$ cat config.mk
export PLATFORM = asap7
export DESIGN_NAME = spad_sp_port_ctrl
export DESIGN_NICKNAME = d
export VERILOG_FILES = /design/src/rtl/spad_ctrl_pkg.sv /design/src/rtl/spad_rd_fifo.sv /design/src/rtl/spad_sp_port_ctrl.sv
export SDC_FILE = /design/constraint.sdc
export NUM_CORES = 1
export LEC_CHECK = 0
export ABC_AREA = 1
export BUFFER_PORTS_ARGS = -buffer_cell BUFx4_ASAP7_75t_R
export CAP_MARGIN = 20
export CORE_ASPECT_RATIO = 0.6
export CORE_MARGIN = 2
export CORE_UTILIZATION = 55
export CORNER = TC
export CTS_BUF_LIST = BUFx4_ASAP7_75t_R
export DETAILED_ROUTE_END_ITERATION = 7
export PLACE_DENSITY = 0.84
export SLEW_MARGIN = 20
export SYNTH_ARGS = -nofsm -noshare
export SYNTH_HDL_FRONTEND = slang
export SYNTH_SLANG_ARGS = --single-unit
$ cat constraint.sdc
# times in ps, capacitances in fF
create_clock -name clk_i -period 530 [get_ports clk_i]
set_clock_uncertainty 20 [all_clocks]
set_input_delay 26.5 -clock clk_i [delete_from_list [all_inputs] [get_ports clk_i]]
set_output_delay 26.5 -clock clk_i [all_outputs]
set_load 2 [all_outputs]
$ cat src/rtl/spad_ctrl_pkg.sv
// Shared types and constants for the single-port scratchpad port controller.
package spad_ctrl_pkg;

  typedef enum logic [1:0] {
    IDLE  = 2'd0,
    WRITE = 2'd1,
    READ  = 2'd2
  } state_t;

  localparam int unsigned RD_FIFO_DEPTH = 2;
  localparam int unsigned RD_CNT_W      = $clog2(RD_FIFO_DEPTH + 1);

endpackage

$ cat src/rtl/spad_rd_fifo.sv
// Small register FIFO that absorbs SPad read data so clients never see RAM latency.
module spad_rd_fifo
  import spad_ctrl_pkg::*;
#(
  parameter int unsigned DATA_WIDTH = 8
) (
  input  logic                  clk,
  input  logic                  rst_n,
  input  logic                  push,
  input  logic [DATA_WIDTH-1:0] push_data,
  input  logic                  pop,
  output logic [RD_CNT_W-1:0]   count,
  output logic [DATA_WIDTH-1:0] head
);

  localparam int unsigned PTR_W = (RD_FIFO_DEPTH > 1) ? $clog2(RD_FIFO_DEPTH) : 1;

  logic [DATA_WIDTH-1:0] mem [RD_FIFO_DEPTH];
  logic [PTR_W-1:0]      wr_ptr;
  logic [PTR_W-1:0]      rd_ptr;

  function automatic logic [PTR_W-1:0] ptr_inc(input logic [PTR_W-1:0] p);
    return (p == PTR_W'(RD_FIFO_DEPTH - 1)) ? '0 : p + PTR_W'(1);
  endfunction

  // Pointers and occupancy; push and pop may coincide.
  always_ff @(posedge clk or negedge rst_n) begin
    if (!rst_n) begin
      wr_ptr <= '0;
      rd_ptr <= '0;
      count  <= '0;
    end else begin
      if (push) wr_ptr <= ptr_inc(wr_ptr);
      if (pop)  rd_ptr <= ptr_inc(rd_ptr);
      count <= count + RD_CNT_W'(push) - RD_CNT_W'(pop);
    end
  end

  // Data storage needs no reset; occupancy gates its visibility.
  always_ff @(posedge clk) begin
    if (push) mem[wr_ptr] <= push_data;
  end

  assign head = mem[rd_ptr];

endmodule

$ cat src/rtl/spad_sp_port_ctrl.sv
// Burst controller for a single-port scratchpad: sequences addresses, arbitrates
// re/we and buffers read data behind a valid/ready stream.
module spad_sp_port_ctrl
  import spad_ctrl_pkg::*;
#(
  parameter int unsigned DATA_WIDTH = 8,
  parameter int unsigned ADDR_WIDTH = 10
) (
  input  logic                  clk_i,
  input  logic                  rst_ni,
  input  logic                  cmd_valid_i,
  output logic                  cmd_ready_o,
  input  logic                  cmd_we_i,
  input  logic [ADDR_WIDTH-1:0] cmd_addr_i,
  input  logic [ADDR_WIDTH-1:0] cmd_len_i,
  input  logic                  wdata_valid_i,
  output logic                  wdata_ready_o,
  input  logic [DATA_WIDTH-1:0] wdata_i,
  output logic                  rdata_valid_o,
  input  logic                  rdata_ready_i,
  output logic [DATA_WIDTH-1:0] rdata_o,
  output logic                  busy_o,
  output logic                  spad_re_o,
  output logic                  spad_we_o,
  output logic [ADDR_WIDTH-1:0] spad_addr_o,
  output logic [DATA_WIDTH-1:0] spad_data_o,
  input  logic [DATA_WIDTH-1:0] spad_data_i
);

  localparam int unsigned OCC_W = RD_CNT_W + 1;

  state_t                state;
  logic [ADDR_WIDTH-1:0] cur_addr;
  logic [ADDR_WIDTH-1:0] beats_left;
  logic                  inflight;
  logic                  pop;
  logic                  step;
  logic [RD_CNT_W-1:0]   fifo_count;
  logic [OCC_W-1:0]      occupancy;
  logic [DATA_WIDTH-1:0] fifo_head;

  // Words that will still be held after this cycle's pop; issue only if one slot stays free.
  assign pop       = rdata_valid_o && rdata_ready_i;
  assign occupancy = OCC_W'(fifo_count) + OCC_W'(inflight) - OCC_W'(pop);

  assign cmd_ready_o   = (state == IDLE);
  assign wdata_ready_o = (state == WRITE);
  assign spad_we_o     = (state == WRITE) && wdata_valid_i;
  assign spad_re_o     = (state == READ) && (occupancy < OCC_W'(RD_FIFO_DEPTH));
  assign spad_addr_o   = cur_addr;
  assign spad_data_o   = wdata_i;
  assign rdata_valid_o = (fifo_count != '0);
  assign rdata_o       = fifo_head;
  assign busy_o        = (state != IDLE) || inflight || rdata_valid_o;
  assign step          = spad_we_o || spad_re_o;

  always_ff @(posedge clk_i or negedge rst_ni) begin
    if (!rst_ni) begin
      state      <= IDLE;
      cur_addr   <= '0;
      beats_left <= '0;
      inflight   <= 1'b0;
    end else begin
      inflight <= spad_re_o;
      if (state == IDLE) begin
        if (cmd_valid_i) begin
          cur_addr   <= cmd_addr_i;
          beats_left <= cmd_len_i;
          state      <= cmd_we_i ? WRITE : READ;
        end
      end else if (step) begin
        cur_addr   <= cur_addr + ADDR_WIDTH'(1);
        beats_left <= beats_left - ADDR_WIDTH'(1);
        if (beats_left == '0) state <= IDLE;
      end
    end
  end

  spad_rd_fifo #(
    .DATA_WIDTH(DATA_WIDTH)
  ) u_rd_fifo (
    .clk      (clk_i),
    .rst_n    (rst_ni),
    .push     (inflight),
    .push_data(spad_data_i),
    .pop      (pop),
    .count    (fifo_count),
    .head     (fifo_head)
  );

endmodule

* Word-level counts from Yosys, hierarchy flattened
Memory sizes are Yosys's and may differ from the RTL's.
Index checks and enable logic that the tools add are counted.
** Storage, ports and cells
- Flip-flop bits (word level) :: 27
- Latch bits :: 0
- Memory bits (writable) :: 16
- ROM bits :: 0
- Input bits :: 42
- Output and inout port bits :: 32
- Word-level logic and storage cells :: 49
- Memories kept :: 1
** Memories
- u_rd_fifo.mem :: words 2, width 8, rd ports 1, clocked after Yosys merged registers in 0, write ports 1, RTL line spad_rd_fifo.sv:18 : logic [DATA_WIDTH-1:0] mem [RD_FIFO_DEPTH];
** Operators by class
- Add/subtract/negate cells :: 8
- Multiply operators :: 0
- Divide/modulo/power cells :: 0
- Magnitude comparators :: 1
- Equal/unequal tests :: 3
- Shift-type cells :: 0
- Multiplexer cells :: 15
- Bitwise gates (word level) :: 0
- Reductions and logical operators :: 14
** Operators with widths (count)
- $mux 10 :: 6
- $add 10x1->10 const B :: 1
- $logic_not 10->1 :: 1
- $mux 2 :: 5
- $sub 10x1->10 const B :: 1
- $reduce_bool 2->1 :: 4
- $mux 1 :: 4
- $add 2x1->3 :: 1
- $logic_and 1x1->1 :: 3
- $logic_or 1x1->1 :: 3
- $lt 3x2->1 const B :: 1
- $reduce_and 3->1 :: 1
- $sub 3x1->3 :: 1
- $add 1x1->1 const B :: 2
- $add 2x1->2 :: 1
- $eq 2x1->1 const B :: 1
- $eq 2x2->1 const B :: 1
- $logic_not 2->1 :: 1
- $ne 2x2->1 const B :: 1
- $reduce_and 2->1 :: 1
- $sub 2x1->2 :: 1

* Longest topological paths before layout
Gate-level depths: netlist (run 1).
- Depth after elaboration :: 8
- Gate-level depth with buffers :: 9
- Depth with buffers taken out :: 8

* Hierarchy
A second synthesis (run 1) with hierarchy kept.
** Second synthesis, totals
- Cell total of the unflattened synthesis :: 307
- Area, all modules :: 39.337 µm²
** Modules (own cells, without submodules)
- spad_sp_port_ctrl :: instances 1, cells each 207, area each 25.909 µm², sequential area each 8.719 µm²
- spad_rd_fifo :: instances 1, cells each 100, area each 13.428 µm², sequential area each 6.182 µm²

* Worst setup path after synthesis (run 1)
No wires, ideal clock.
- Path kind :: reg2reg
- Start point :: register u_rd_fifo.count[1]
- End point :: register beats_left[7]
- Library setup time :: 28.3 ps
- Data arrival time :: 261.0 ps
- Data required time :: 481.7 ps
- Setup slack :: 220.7 ps
- Stages on the path, launching flop included :: 10
- Path buffers :: 1
- Clock period less this slack :: 309.3 ps
- Cells stage by stage :: DFFASRHQNx1 -> INVx2 -> AND3x4 -> NOR2x1 -> INVx2 -> NAND2x1 -> OAI21x1 -> BUFx3 -> OAI21x1 -> OAI21x1
** Between the ends
- Cells in the longest elaborated chain, start to end :: 8
- Elaborated cells on any way between the ends :: 9
- Classes of those cells :: add/sub: 2; order compare: 1; reduce/logical: 6
** Ends and longest elaborated chain
- start, declared :: RTL line spad_rd_fifo.sv:12 : output logic [RD_CNT_W-1:0] count,
- start signal, assigned :: RTL line spad_rd_fifo.sv:35 : count <= count + RD_CNT_W'(push) - RD_CNT_W'(pop);
- branches (longest 2 deep; another with $add 2x1->3)
- $sub 3x1->3 (*) :: RTL line spad_sp_port_ctrl.sv:44 : assign occupancy = OCC_W'(fifo_count) + OCC_W'(inflight) - OCC_W'(pop);
- $lt 3x2->1 (*) :: RTL line spad_sp_port_ctrl.sv:49 : assign spad_re_o = (state == READ) && (occupancy < OCC_W'(RD_FIFO_DEPTH));
- $logic_and 1x1->1 (*) :: RTL line spad_sp_port_ctrl.sv:49
- $logic_or 1x1->1 (*) :: RTL line spad_sp_port_ctrl.sv:55 : assign step = spad_we_o || spad_re_o;
- $reduce_bool 2->1 (no line) (*)
- $reduce_and 2->1 (no line) (*)
- end signal, assigned :: RTL line spad_sp_port_ctrl.sv:68 : beats_left <= cmd_len_i;
- end signal, assigned :: RTL line spad_sp_port_ctrl.sv:73 : beats_left <= beats_left - ADDR_WIDTH'(1);
- end, declared :: RTL line spad_sp_port_ctrl.sv:34 : logic [ADDR_WIDTH-1:0] beats_left;
Mark *: on every way between the ends.
A chain may end at the register's enable or synchronous reset.

* Worst setup path after layout (run 1)
- Start point :: register state[0]
- End point :: output busy_o
** Between the ends
- Cells in the longest elaborated chain, start to end :: 3
** Ends and longest elaborated chain
- start, declared :: RTL line spad_sp_port_ctrl.sv:32 : state_t state;
- start signal, assigned :: RTL line spad_sp_port_ctrl.sv:69 : state <= cmd_we_i ? WRITE : READ;
- $reduce_bool 2->1 :: RTL line spad_sp_port_ctrl.sv:54 : assign busy_o = (state != IDLE) || inflight || rdata_valid_o;
- $logic_or 1x1->1 (2 in series) :: RTL line spad_sp_port_ctrl.sv:54
- end, declared :: RTL line spad_sp_port_ctrl.sv:22 : output logic busy_o,
Every way passes these cells.

==> metrics.txt, run 1 <==
status finished, final reports clean; Via density 6.48; Die Span X 14.6 um; Routed WL 750 um; Slew headroom 0.375; min-delay worst type input port to async pin; Final WS setup 84.3 ps; FFs w/ async S/R, synth 0.628; Mapped Cells 280; die area 152 um2; area leader, netlist DFFASRHQNx1; post-synthesis sequential area ratio 0.400; synth top area cells DFFASRHQNx1, DFFHQNx1, NAND2x1, NOR2x1, AO21x1; top-count cell post-synth NAND2x1; CP Class flip-flop to primary output; port bufs 57; Reg clk slew, reported paths 26 ps; post-cts sizing count 0; FF+latch count, synth 43; fillers 355; DR WL/cell 1.73 um; FF+latch area 14.9 um2; Power Total 0.000705 W; Place WS 114 ps; Netlist Area Pre-Place 37.2 um2; CP startpoint state[0]; TritonCTS Buffers 5; CTS sink count 43; Max VDD drop 9.06 mV; Post-synth top flop DFFASRHQNx1; worst skew pair latency 57 ps; Detailed Routing Iterations Pass 1 2; root buffer cell BUFx4; pwr dens 14900 nW/um2; most frequent cells after synthesis NAND2x1, NOR2x1, DFFASRHQNx1, AO21x1, INVx1; DR vias 2804; crit share post-route 0.841; vias in the first global route 2703; # nets final 428; Yosys top cell area share 0.275; DR DRC count 0; first-pass GRT wire length 1260 um; routability cong. 0.548; global route total overflow 0; all-layer global routing usage 0.0620; max-cap violations 0; TritonCTS clock tree done; Synth-to-Final Area Change 27.3%; diode count 0; post-route design area 47.4 um2; worst-path cell chain AND2x2 > INVx1 > OR3x1 > BUFx4; Crit Path Max Fanout 19; Post-Syn Area per Cell 0.133 um2; slowest CP cell DFFASRHQNx1; Die Span Y 10.4 um; H-tree Lvls 2; cell family with most CP delay simple AND/OR/NAND/NOR gates; area of the multi-input gates 19.6 um2; Setup TNS Final 0 ps; dpl hpwl 590 um; crit start category flip-flop; RSZ-0062 raised after global routing false; warnings from Yosys 1; largest net degree at the start of global routing 28; First DRT Iteration DRCs 61; proportion of layout cells with a drive suffix above 1 0.406; worst reg2reg startpoint state[1]; row cnt 23; WP data required 484 ps; remaining antenna violation count after routing 0; Ports 74; Synth cell types 29; Tightest Pin Transition 200 ps; Buf/Inv on CP 2; Final Util 0.724; Post-DP Area 44.1 um2; CTS max path bufs 2; max-slew violations 0; Lkg Pwr 34.8 nW; delay of the slowest cell on the worst path 102 ps; initial cell density of the core 0.569; critical path arrival 399 ps; Fmax 2.24 GHz; final count of hold timing violations 0; # setup viols final 0; Worst setup EP type primary output; Core Area 65.4 um2; Tmin final 446 ps
-- per-stage QoR --
step / hold slack, ps / std cells
after floorplan: -14.7 / 306
after global placement: 20.4 / 390
after detailed placement: 21.9 / 390
after CTS: 2.69 / 433
after global routing: 0.966 / 433
final: 0.236 / 433
-- registers in the layout, indices dropped and copies added, names as in the netlist --
| name | count |
|---|---|
| u_rd_fifo.wr_ptr | 1 |
| u_rd_fifo.mem | 16 |
| beats_left | 10 |
| inflight | 1 |
| u_rd_fifo.count | 2 |
| u_rd_fifo.rd_ptr | 1 |
| spad_addr_o | 10 |
| state | 2 |
-- worst register-to-register path, stage by stage, from the launching register on --
cell         delay (ps)
DFFASRHQNx1         103
AND2x2               70
AO21x1               41
INVx1                15
OAI21x1              69
BUFx6f               57
NOR2x1               15
AO21x2               18
-- layout make-up --
class,instances,share of cell area
Timing Repair Buffer,93,0.180
Multi-Input combinational cell,193,0.414
Clock buffer,6,0.0129
Tap cell,46,0.0283
Sequential cell,43,0.315
Tie cell,27,0.0249
Inverter,23,0.0222
Clock inverter,2,0.00308
-- power by group --
group	total [W]	switching [W]	internal (W)
logic	0.000418	0.000200	0.000217
clock network	0.0000543	0.0000323	0.0000220
registers	0.000233	0.0000600	0.000173
total	0.000705	0.000293	0.000413
-- routing by layer --
layer / wire length [um] / vias up / global-route usage
M1: - / 1093 / -
M2: 291 / 1476 / 0.140
M3: 351 / 172 / 0.120
M4: 66 / 59 / 0.0196
M5: 40 / 4 / 0.0223
M6: 0 / 0 / 0.000818
M7: 0 / - / 0
-- cells by family after synthesis --
kind of cell	after synthesis	share of synthesized area
AND/OR/NAND/NOR	98	0.246
XOR/XNOR	10	0.0431
flip-flops	43	0.400
AO/OA/AOI/OAI	85	0.239
other	1	0.00118
buffers and inverters	43	0.0713
-- final timing paths --
path / cells after the start / slack [ps] / to
setup / recovery: 4 / 84 / busy_o
hold reg to reg: 1 / 42 / beats_left[8]
setup reg to reg: 7 / 106 / spad_addr_o[3]
max in group asynchronous: 3 / 458 / u_rd_fifo.count[1]
hold / removal: 3 / 0.2 / beats_left[5]
min in group clk_i: 4 / 3 / u_rd_fifo.rd_ptr
-- what timing repair did --
action | CTS | global route
setup buffers | 0 | 0
hold buffers | 35 | 0
endpoints found under the hold margin | 57 | 0
-- cells in the final DEF, fill, tap and decap left out --
master       synthesis  routed
AND3x2               1       1
AOI22x1              1       1
NAND3x1              4       4
BUFx2               16      35
AO32x1               2       2
AO21x1              23      23
TIEHIx1              1      27
AO21x2               9       9
OR2x2                1       1
DFFASRHQNx1         27      27
XOR2x2               8       8
AND2x2              12      12
INVx3                0       2
NOR2x1              30      30
BUFx6f               1       1
AO22x1               1       1
AOI21x1             17      17
INVx2                3       3
NAND2x1             33      33
AND3x4               1       1
AND3x1              12      12
BUFx4                0      63
INVx1               20      20
OAI21x1             13      13
OA21x2              19      19
DFFHQNx1            16      16
XNOR2x2              2       2
NOR3x1               2       2
OR3x1                2       2
No activity file was read; power rests on OpenSTA's default activity.
==> inputs of run 2 (changes only) <==
==> constraint.sdc (replaced) <==
# times in ps, capacitances in fF
create_clock -name clk_i -period 440 [get_ports clk_i]
set_clock_uncertainty 20 [all_clocks]
set_input_delay 22 -clock clk_i [delete_from_list [all_inputs] [get_ports clk_i]]
set_output_delay 22 -clock clk_i [all_outputs]
set_load 2 [all_outputs]
==> metrics.txt, run 2 (synthesized netlist as in run 1, its figures left out) <==
all-layer global routing usage 0.0612 (was 0.0620); die area 152 um2 (unchanged); remaining antenna violation count after routing 0 (unchanged); pwr dens 17800 nW/um2 (was 14900 nW/um2); final count of hold timing violations 0 (unchanged); status finished, final reports clean (unchanged); Ports 74 (unchanged); CTS sink count 43 (unchanged); Worst R2R Path Depth 7 (unchanged); TritonCTS Buffers 5 (unchanged); Core Area 65.4 um2 (unchanged); min-delay worst type input port to flip-flop (was input port to async pin); Tightest Pin Transition 145 ps (was 200 ps); worst reg2reg startpoint state[0] (was state[1]); DR WL/cell 1.72 um (was 1.73 um); worst skew pair latency 57 ps (about the same); # setup viols final 0 (unchanged); Setup TNS Final 0 ps (unchanged); Hold Path Sink spad_addr_o[0]; dpl hpwl 593 um (was 590 um); Detailed Routing Iterations Pass 1 2 (unchanged); M2 Routed Length 284 um (was 291 um); commonest non-fill, non-tap cell in the layout BUFx4 (unchanged); # nets final 435 (was 428); Tmin final 374 ps; post-CTS setup buffers 0 (unchanged); CP startpoint state[0] (unchanged); R2R setup slack 67 ps (was 106 ps); global route total overflow 0 (unchanged); Max VDD drop 9.95 mV (was 9.06 mV); WP data required 398 ps (was 484 ps); DR DRC count 0 (unchanged); port bufs 57 (unchanged); Crit Path Max Fanout 13 (was 19); wire length on M3 371 um (was 351 um); initial cell density of the core 0.569 (unchanged); RSZ-0062 raised after global routing false (unchanged); proportion of layout cells with a drive suffix above 1 0.416 (was 0.406); max-cap violations 0 (unchanged); crit share post-route 0.851; placed cells 394 (was 390); row cnt 23 (unchanged); routability cong. 0.575 (was 0.548); Worst setup EP type primary output (unchanged); Routed WL 756 um (was 750 um); critical path arrival 332 ps (was 399 ps); largest net degree at the start of global routing 28 (unchanged); Die Span Y 10.4 um (unchanged); first-pass GRT wire length 1220 um (was 1260 um); M4 wire length 59 um (was 66 um); DR vias 2817 (was 2804); H-tree Lvls 2 (unchanged); max-slew violations 0 (unchanged); CP Class flip-flop to primary output (unchanged); Hold Startpoint cmd_addr_i[0]; most frequent cells in the layout BUFx4, BUFx2, NAND2x1 (unchanged); Fmax 2.67 GHz; vias in the first global route 2600 (was 2703); final std cells w/o fill 440 (was 433); diode count 0 (unchanged); R2R Path End beats_left[3] (was spad_addr_o[3]); largest reg by FF count u_rd_fifo.mem (unchanged); Reg clk slew, reported paths 23 ps (was 26 ps); hold path depth 4; root buffer cell BUFx4 (unchanged); crit start category flip-flop (unchanged); Largest register FFs 16 (unchanged); fillers 339 (was 355); Die Span X 14.6 um (unchanged); Lkg Pwr 35.3 nW (was 34.8 nW); Synth-to-Final Area Change 28.6% (was 27.3%); CTS max path bufs 2 (unchanged); Via density 6.40 (was 6.48); Slew headroom 0.547 (was 0.375); TritonCTS clock tree done (unchanged); First DRT Iteration DRCs 41 (was 61)
==> run 2: changes by cell type in the layout (fill, tap and decap cells not counted) <==
cell | before | now
BUFx3 | 0 | 5
BUFx2 | 35 | 38
INVx3 | 2 | 1
BUFx6f | 1 | 0
INVx2 | 3 | 4
==> run 2: what timing repair did <==
action	CTS	global route
hold buffers	38	0
hold endpoints to repair	58	0
resized for setup	0	0
==> run 2: where the power goes <==
part	internal [W]	switching [W]	leakage [nW]	total (W)
sequential	0.000209	0.0000680	8.22	0.000277
clock	0.0000261	0.0000366	0.844	0.0000627
combinational	0.000266	0.000248	26.2	0.000514
total	0.000501	0.000353	35.3	0.000854
==> run 2: per-stage QoR <==
step                      instance area [um2]  total power [W]  worst slack (ps)  utilization  hold WS (ps)
after floorplan                          38.4         0.000687               131            -         -19.2
after global placement                   44.4         0.000781              78.6        0.678          15.9
after detailed placement                 44.4         0.000790              70.6        0.678          16.1
after CTS                                47.9         0.000858              63.6        0.732          1.82
after global routing                     47.9         0.000887              51.2        0.732          1.14
final                                    47.9         0.000854              65.5        0.732          2.99
==> run 2: critical path: stages (launching register included) <==
cell and delay [ps]:
DFFASRHQNx1 100, AND2x2 54, INVx1 51, OR3x1 42, BUFx4 28
==> run 2: area by class of cell <==
cell class                      count  area (um2)  area share
Clock buffer                        6       0.612      0.0128
Tie cell                           27        1.18      0.0247
Multi-Input combinational cell    193        19.6       0.410
Inverter                           23        1.05      0.0219
Clock inverter                      2       0.131     0.00274
Sequential cell                    43        14.9       0.311
Timing Repair Buffer              100        9.03       0.189
Tap cell                           46        1.34      0.0280
==> run 2: how the worst max path moves through the flow <==
stage | to | slack [ps] | cells past startpoint
after floorplan | beats_left[7] | 131 | 9
after global placement | spad_addr_o[1] | 79 | 7
after detailed placement | beats_left[6] | 71 | 7
after CTS | busy_o | 64 | 4
after global routing | busy_o | 51 | 4
final | busy_o | 66 | 4
==> run 2: metal layers <==
layer	global-route usage	up-vias
M1	-	1107
M2	0.132	1492
M3	0.125	153
M4	0.0190	61
M5	0.0207	4
M6	0.000818	0
M7	0	-
==> inputs of run 3 (changes only) <==
--- a/config.mk
+++ b/config.mk
@@ -14,7 +14,8 @@
 export CORNER = TC
 export CTS_BUF_LIST = BUFx4_ASAP7_75t_R
 export DETAILED_ROUTE_END_ITERATION = 7
-export PLACE_DENSITY = 0.84
+export HOLD_SLACK_MARGIN = 8.0
+export PLACE_DENSITY = 0.82
 export SLEW_MARGIN = 20
 export SYNTH_ARGS = -nofsm -noshare
 export SYNTH_HDL_FRONTEND = slang
==> metrics.txt, run 3 (synthesized netlist as in run 1, its figures left out) <==
diode count 0 (unchanged); DR DRC count 0 (unchanged); Worst setup EP type primary output (unchanged); Tightest Pin Transition 147 ps (was 145 ps); worst skew pair latency 58 ps (was 57 ps); root buffer cell BUFx4 (unchanged); row cnt 23 (unchanged); largest net degree at the start of global routing 28 (unchanged); Synth-to-Final Area Change 35.8% (was 28.6%); Worst R2R Path Depth 9 (was 7); max-slew violations 0 (unchanged); crit start category flip-flop (unchanged); routability cong. 0.546 (was 0.575); proportion of layout cells with a drive suffix above 1 0.465 (was 0.416); Die Span X 14.6 um (unchanged); hold_buf cts 68 (was 38); # nets final 471 (was 435); TritonCTS Buffers 5 (unchanged); Final WS setup 54.1 ps (was 65.5 ps); Ports 74 (unchanged); Lkg Pwr 37.9 nW (was 35.3 nW); wire length on M3 353 um (was 371 um); H-tree Lvls 2 (unchanged); global route total overflow 0 (unchanged); area of the multi-input gates 19.6 um2 (unchanged); fillers 329 (was 339); TritonCTS clock tree done (unchanged); port bufs 57 (unchanged); Via density 6.27 (was 6.40); Setup TNS Final 0 ps (unchanged); min-delay worst type input port to flip-flop (unchanged); R2R setup slack 79 ps (was 67 ps); dpl hpwl 578 um (was 593 um); CTS max path bufs 2 (unchanged); Crit Path Max Fanout 18 (was 13); Post-DP Area 44.4 um2 (about the same); Place WS 91.4 ps (was 70.6 ps); final count of hold timing violations 0 (unchanged); status finished, final reports clean (unchanged); Hold Startpoint cmd_addr_i[3] (was cmd_addr_i[0]); pwr dens 17400 nW/um2 (was 17800 nW/um2); Routed WL 795 um (was 756 um); most frequent cells in the layout BUFx2, BUFx4, NAND2x1 (was BUFx4, BUFx2, NAND2x1); M2 Routed Length 305 um (was 284 um); post-CTS setup buffers 0 (unchanged); critical path arrival 344 ps (was 332 ps); WP data required 398 ps (about the same); # setup viols final 0 (unchanged); Final Util 0.773 (was 0.732); crit share post-route 0.877 (was 0.851); first-pass GRT wire length 1300 um (was 1220 um); Tmin final 386 ps (was 374 ps); post-route design area 50.5 um2 (was 47.9 um2); Die Span Y 10.4 um (unchanged); Largest register FFs 16 (unchanged); commonest non-fill, non-tap cell in the layout BUFx2 (was BUFx4); CP Class flip-flop to primary output (unchanged); Core Area 65.4 um2 (unchanged); Fmax 2.59 GHz (was 2.67 GHz); all-layer global routing usage 0.0646 (was 0.0612); M4 wire length 85 um (was 59 um); DR WL/cell 1.67 um (was 1.72 um); CTS sink count 43 (unchanged); initial cell density of the core 0.569 (unchanged); largest reg by FF count u_rd_fifo.mem (unchanged); RSZ-0062 raised after global routing false (unchanged); post-cts sizing count 0 (unchanged); Slew headroom 0.540 (was 0.547); worst reg2reg startpoint state[1] (was state[0]); Detailed Routing Iterations Pass 1 3 (was 2); First DRT Iteration DRCs 81 (was 41); Reg clk slew, reported paths 26 ps (was 23 ps); remaining antenna violation count after routing 0 (unchanged); die area 152 um2 (unchanged); vias in the first global route 2742 (was 2600); Max VDD drop 10.7 mV (was 9.95 mV); FF+latch area 14.9 um2 (unchanged); DR vias 2986 (was 2817); R2R Path End state[0] (was beats_left[3]); max-cap violations 0 (unchanged); Hold Path Sink spad_addr_o[3] (was spad_addr_o[0]); hold path depth 4 (unchanged)
-- run 3: cell count changes in the layout (fill, tap and decap cells not counted) --
cell   change
BUFx2     +35
BUFx3      +1
INVx2      -1
INVx4      +1
-- run 3: power by group --
part	switching, W	leakage [nW]	internal (W)
logic	0.000258	28.7	0.000283
registers	0.0000622	8.22	0.000209
clock network	0.0000397	0.895	0.0000267
-- run 3: area by class of cell --
cell class	count	share of cell area
clock buffer	6	0.0121
clock inverter	2	0.00317
inverter	23	0.0208
multi-input combinational	193	0.388
sequential	43	0.295
tap	46	0.0265
tie	27	0.0234
timing repair buffer	136	0.231
-- run 3: through the flow --
step / std cells / total power (W) / hold slack, ps
6_report: 476 / 0.000878 / 10.1
4_1_cts: 471 / 0.000878 / 8.31
2_1_floorplan: 306 / 0.000687 / -19.2
5_1_grt: 476 / 0.000913 / 8.54
3_5_place_dp: 395 / 0.000789 / 16.9
3_3_place_gp: 395 / 0.000784 / 16.6
-- run 3: how the worst max path moves through the flow --
stage                                  start        endpoint  slack [ps]  cells past startpoint
final                               state[1]          busy_o          54                      5
after floorplan           u_rd_fifo.count[1]   beats_left[7]         131                      9
after CTS                           state[1]          busy_o          56                      5
after global placement              state[1]  spad_addr_o[3]          98                      7
after detailed placement            state[1]  spad_addr_o[3]          91                      7
after global routing                state[1]          busy_o          43                      5
-- run 3: worst max-delay path: stages, from the launching register on --
cell and delay, ps:
DFFASRHQNx1 58, BUFx3 31, AND2x2 59, INVx1 62, OR3x1 43, BUFx4 28
-- run 3: routing by layer --
layer,GRT usage,part of all wire
M7,0,0
M6,0,0
M5,0.0257,0.064
M4,0.0255,0.11
M3,0.114,0.44
M2,0.152,0.38
